[src/rtl/alu_req_arbiter.sv]
// alu_req_arbiter
//   Lets two requesters share one external combinational ALU. Each request
//   moves through three stages: accept (IDLE), execute (EXEC) and respond
//   (RESP). Accepted operands and opcode are held in registers that drive
//   the ALU. The ALU result and flags are registered into a response slot,
//   and that slot holds its value until the consumer takes it.
//
// Ports
//   clk, rst                  clock; synchronous active-high reset
//   req{0,1}_valid/_ready     request handshake (ready is combinational)
//   req{0,1}_a/_b/_op         request operands and ALUControl code
//   alu_a, alu_b, alu_ctrl    to the external ALU (from the op registers)
//   alu_result, alu_flags     from the external ALU, flags = {Z,N,V,C}
//   rsp_valid/_ready          response handshake
//   rsp_id/_result/_flags     registered response payload
//   op_count                  completed responses, wraps at 16 bits
module alu_req_arbiter #(
    parameter int n = 128
) (
    input  logic         clk,
    input  logic         rst,
    input  logic         req0_valid,
    output logic         req0_ready,
    input  logic [n-1:0] req0_a,
    input  logic [n-1:0] req0_b,
    input  logic [3:0]   req0_op,
    input  logic         req1_valid,
    output logic         req1_ready,
    input  logic [n-1:0] req1_a,
    input  logic [n-1:0] req1_b,
    input  logic [3:0]   req1_op,
    output logic [n-1:0] alu_a,
    output logic [n-1:0] alu_b,
    output logic [3:0]   alu_ctrl,
    input  logic [n-1:0] alu_result,
    input  logic [3:0]   alu_flags,
    output logic         rsp_valid,
    input  logic         rsp_ready,
    output logic         rsp_id,
    output logic [n-1:0] rsp_result,
    output logic [3:0]   rsp_flags,
    output logic [15:0]  op_count
);

    typedef enum logic [1:0] {
        IDLE = 2'd0,
        EXEC = 2'd1,
        RESP = 2'd2
    } state_t;

    typedef struct packed {
        logic [n-1:0] a;
        logic [n-1:0] b;
        logic [3:0]   op;
        logic         id;
    } op_t;

    typedef struct packed {
        logic         id;
        logic [n-1:0] result;
        logic [3:0]   flags;
    } rsp_t;

    state_t state_q, state_d;
    logic   last_grant_q;
    op_t    op_q;
    rsp_t   rsp_q;
    logic [15:0] cnt_q;

    logic gnt;
    logic accept;
    op_t  gnt_op;

    // Round-robin arbitration: on a tie, the requester that was not granted
    // last time wins. With only one requester valid, that requester wins.
    always_comb begin
        gnt = 1'b0;
        if (req0_valid && req1_valid) gnt = ~last_grant_q;
        else                          gnt = ~req0_valid;
    end

    always_comb begin
        gnt_op = gnt ? '{a: req1_a, b: req1_b, op: req1_op, id: 1'b1}
                     : '{a: req0_a, b: req0_b, op: req0_op, id: 1'b0};
    end

    always_comb begin
        state_d    = state_q;
        accept     = 1'b0;
        req0_ready = 1'b0;
        req1_ready = 1'b0;
        case (state_q)
            IDLE: begin
                if (req0_valid || req1_valid) begin
                    accept     = 1'b1;
                    req0_ready = ~gnt;
                    req1_ready = gnt;
                    state_d    = EXEC;
                end
            end
            EXEC: state_d = RESP;
            RESP: if (rsp_ready) state_d = IDLE;
            default: state_d = IDLE;
        endcase
    end

    always_ff @(posedge clk) begin
        if (rst) begin
            state_q      <= IDLE;
            last_grant_q <= 1'b1;
            op_q         <= '0;
            rsp_q        <= '0;
            cnt_q        <= '0;
        end else begin
            state_q <= state_d;
            if (accept) begin
                op_q         <= gnt_op;
                last_grant_q <= gnt;
            end
            // The ALU is combinational, so its output is valid by the end of EXEC.
            if (state_q == EXEC)
                rsp_q <= '{id: op_q.id, result: alu_result, flags: alu_flags};
            if (state_q == RESP && rsp_ready)
                cnt_q <= cnt_q + 16'd1;
        end
    end

    assign alu_a      = op_q.a;
    assign alu_b      = op_q.b;
    assign alu_ctrl   = op_q.op;
    assign rsp_valid  = (state_q == RESP);
    assign rsp_id     = rsp_q.id;
    assign rsp_result = rsp_q.result;
    assign rsp_flags  = rsp_q.flags;
    assign op_count   = cnt_q;

endmodule

[config.mk]
export PLATFORM = asap7
export DESIGN_NAME = alu_req_arbiter
export DESIGN_NICKNAME = d
export VERILOG_FILES = /design/src/rtl/alu_req_arbiter.sv
export SDC_FILE = /design/constraint.sdc
export NUM_CORES = 1
export LEC_CHECK = 0
export BUFFER_PORTS_ARGS = -buffer_cell BUFx4_ASAP7_75t_R
export CORE_AREA = 1 1 35.4 35.6
export CORNER = WC
export CTS_CLUSTER_SIZE = 16
export DETAILED_ROUTE_END_ITERATION = 10
export DIE_AREA = 0 0 36.4 36.6
export GPL_TIMING_DRIVEN = 0
export SETUP_SLACK_MARGIN = 15.0
export SYNTH_ARGS = -nofsm -noshare
export SYNTH_HDL_FRONTEND = slang
export SYNTH_SLANG_ARGS = --single-unit
export TNS_END_PERCENT = 100
[constraint.sdc]
# times in ps, capacitances in fF
create_clock -name clk -period 370 [get_ports clk]
set_input_delay 74 -clock clk [delete_from_list [all_inputs] [get_ports clk]]
set_output_delay 74 -clock clk [all_outputs]
set_load 5 [all_outputs]
==> results.py <==
metrics = {
    "run_status": {
        "status": "complete, but fails checks",
        "violations": "negative setup slack",
    },
    "logic_synthesis": {
        "synth_xor_area_share_pct": 0.148,
        "yosys.area_share.simple_pct": 18.2,
        "synthCells": 3059,
        "synth_area_um2": 336,
        "synth-seq-cells": 413,
        "synthAdderAreaFrac_pct": 0,
        "synth_comb_area_leader": "buffers and inverters",
        "syn-mean-instance-area_um2": 0.110,
        "async_flop_share_pct": 0,
        "syn_nets": 3716,
        "ys_types": 26,
        "synth_compound_area_share_pct": 21.1,
        "yosys_warnings": 1,
        "seq_area_frac_synth_pct": 35.9,
        "synthFlopType": "DFFHQNx1",
    },
    "critical_path": {
        "required_ps": 296,
        "crit_chain": "BUFx6f > INVx4 > OR3x1 > BUFx3 > BUFx12f > BUFx12f > BUFx12f > NOR2x2 > BUFx6f",
        "worst_ep_arrival_time_ps": 481,
        "max_stage_delay_ps": 80,
        "critPathMaxFanout": 3,
        "worstSetupEndpointType": "primary output",
        "critPathLaunchType": "flip-flop",
        "crit_path_frequent_cell": "BUFx12f",
        "critical_path.slowest_cell": "DFFHQNx1",
        "critPathKind": "reg2out",
    },
    "clock_tree": {
        "clk_path_buf_depth": 3,
        "clk_latency_ps": 152,
        "cts_tree": "done",
        "clock_sinks": 413,
        "cts_htree_levels": 1,
        "cts.clk_slew.worst_paths_ps": 24,
        "root_buffer": "BUFx8",
        "numCtsBuffers": 30,
    },
    "floorplan": {
        "die_w_um": 36.4,
        "io_pins": 1069,
        "design.die.area_um2": 1330,
        "rows": 127,
        "die_h_um": 36.6,
        "initial_core_util_pct": 28.5,
        "core_um2": 1180,
    },
    "grt": {
        "grt_max_degree": 17,
        "grt_pass1_wl_um": 18600,
        "grt_overflow": 0,
        "grt_pass1_vias": 27100,
        "gr-usage-all-layers_pct": 11.9,
    },
    "layout": {
        "fin_cells": 4416,
        "area_growth_pct": 44.8,
        "fill_cells": 6133,
        "layout.nets": 4749,
        "layout-drive-gt1-share_pct": 64.1,
        "n_antenna_cell": 0,
    },
    "place": {
        "place_inst": 4445,
        "gp_congestion": 0.661,
        "portBuffers": 1068,
        "place_hpwl_um": 11100,
    },
    "timing": {
        "slew_violations": 0,
        "setup_viol": 743,
        "slew_headroom_pct": 65.1,
        "fmax_mhz": 1800,
        "fin_skew_ps": 16.0,
        "grt_setup_unrepaired": "true",
        "fin_crit_ps": 555,
        "period_share_pct": 150,
        "hold_viol": 0,
        "worst_pin_slew_ps": 112,
        "setup_ws_ps": -185,
        "fin_hold_ws_ps": 11.4,
    },
    "drt": {
        "routed_via_density": 6.63,
        "drc": 0,
        "drtPass1Iterations": 4,
        "ant_nets": 0,
        "wirelength_um": 13800,
        "drt_iter0_markers": 490,
        "wl_per_cell_um": 3.12,
        "dr_wl_m3_um": 5860,
        "vias": 29300,
        "route.m4.wl_um": 1830,
        "wl_m2_um": 4830,
    },
    "pwr": {
        "p_leak_nw": 7270,
        "p_per_area_nw_per_um2": 7560,
        "swShare_pct": 31.0,
        "internal-power_mw": 2.53,
        "power.total_mw": 3.68,
        "ir_drop_v": 0.00353,
        "pwr-share-comb_pct": 42.0,
        "power_switching_mw": 1.14,
        "power.share.clock_pct": 23.1,
        "seqPwrFrac_pct": 34.9,
    },
    "worst_hold_path": {
        "hold_path_class": "in2reg",
    },
    "flow_run": {
        "drv_cap": 0,
    },
}
## path summary, 6_finish.rpt
path | slack (ps) | to | depth (start not counted) | from
worst min register to register | 104 | op_count[15]$_SDFFE_PP0P_ | 2 | op_count[15]$_SDFFE_PP0P_
worst min-delay path | 11 | alu_b[36]$_SDFFE_PP0P_ | 3 | req1_b[36]
worst max-delay path | -185 | req1_ready | 9 | state_q[0]$_SDFFE_PP0P_
worst max register to register | -181 | alu_b[27]$_SDFFE_PP0P_ | 16 | state_q[0]$_SDFFE_PP0P_
## area by class of cell
cell class / count / area, um^2 / area share (%)
clock inverter: 2 / 0.496 / 0.102
tap: 318 / 9.27 / 1.91
multi-input combinational: 1373 / 134 / 27.6
inverter: 414 / 18.5 / 3.79
sequential: 413 / 120 / 24.8
buffer: 535 / 48.6 / 9.98
clock buffer: 36 / 10.1 / 2.07
timing repair buffer: 1325 / 145 / 29.8
## repair_timing
action                                  CTS  global route
setup buffers                           124            27
endpoints found under the setup margin  820           823
gates resized for setup                 543            70
hold buffers                             70             4
endpoints found under the hold margin    73             4
cloned                                   40             0
pin swaps                                59             5
## registers in the layout, indices dropped and copies added (netlist names)
name	flops
alu_a	128
alu_b	128
op_q	1
alu_ctrl	4
state_q	2
last_grant_q	1
op_count	16
rsp_flags	4
rsp_id	1
rsp_result	128
## cell usage in the layout, fill, tap and decap left out, drive strengths merged
cell type / Yosys / final
BUF: 859 / 1896
INV: 414 / 415
DFFHQN: 413 / 413
OA211: 394 / 394
AND2: 266 / 266
AO21: 264 / 264
NAND2: 264 / 264
OR3: 140 / 140
AND3: 10 / 10
NOR2: 7 / 7
OAI21: 6 / 6
OA21: 5 / 5
OR4: 4 / 4
OR2: 4 / 4
AOI21: 3 / 3
XNOR2: 3 / 3
OR5: 2 / 2
AOI211: 1 / 1
CKINVDC: 0 / 1
## power groups by stage
stage               combinational, mW  sequential [mW]  clock [mW]
finish                           1.55             1.28       0.849
global route                     1.60             1.29       0.893
CTS                              1.55             1.28       0.863
detailed placement               1.42             1.32           0
global placement                 1.42             1.32           0
floorplan                       0.942             1.31           0
## worst max-delay path, delay by kind of cell (launching register included)
kind | cells | cell delay (ps)
simple gates | 2 | 56
flops | 1 | 80
buf+inv | 7 | 185
## per-stage QoR
| stage | cell area (um^2) | TNS [ps] | util [%] | setup WS, ps |
|---|---|---|---|---|
| 3_3_place_gp | 459 | -47400 | 39.0 | -181 |
| 2_1_floorplan | 341 | -5204 | - | -32.2 |
| 5_1_grt | 486 | -68667 | 41.3 | -212 |
| 6_report | 486 | -55625 | 41.3 | -185 |
| 4_1_cts | 486 | -47794 | 41.2 | -199 |
| 3_5_place_dp | 459 | -47945 | 39.0 | -181 |
## Yosys cell counts (3+ instances only)
cell type	instances	area [um^2]
BUFx2	753	54.9
DFFHQNx1	413	120
INVx1	411	18.0
OA211x2	394	46.0
AND2x2	266	23.3
AO21x1	264	23.1
NAND2x1	264	23.1
OR3x1	140	12.2
BUFx3	93	8.14
AND3x1	8	0.700
BUFx4f	7	0.816
NOR2x1	6	0.525
OAI21x1	6	0.700
BUFx6f	5	0.729
OA21x2	5	0.510
OR2x2	4	0.350
OR4x1	4	0.408
AOI21x1	3	0.350
INVx2	3	0.175
## layer usage
metal | vias up | track usage [%] | share of wire (%)
M7 | - | 0 | 0.015
M6 | 2 | 0 | 0
M5 | 8 | 6.17 | 9.1
M4 | 737 | 6.59 | 13
M3 | 1987 | 22.1 | 43
M2 | 15300 | 24.3 | 35
M1 | 11200 | - | -
## cell families (layout without fill, tap and decap cells)
logic type,count (synthesis),in the layout
DFF,413,413
and+or+nand+nor,697,697
buffers and inverters,1273,2312
AOI/OAI and AO/OA,673,673
xor gates and xnor gates,3,3
Power figures use the tool's default switching activity.
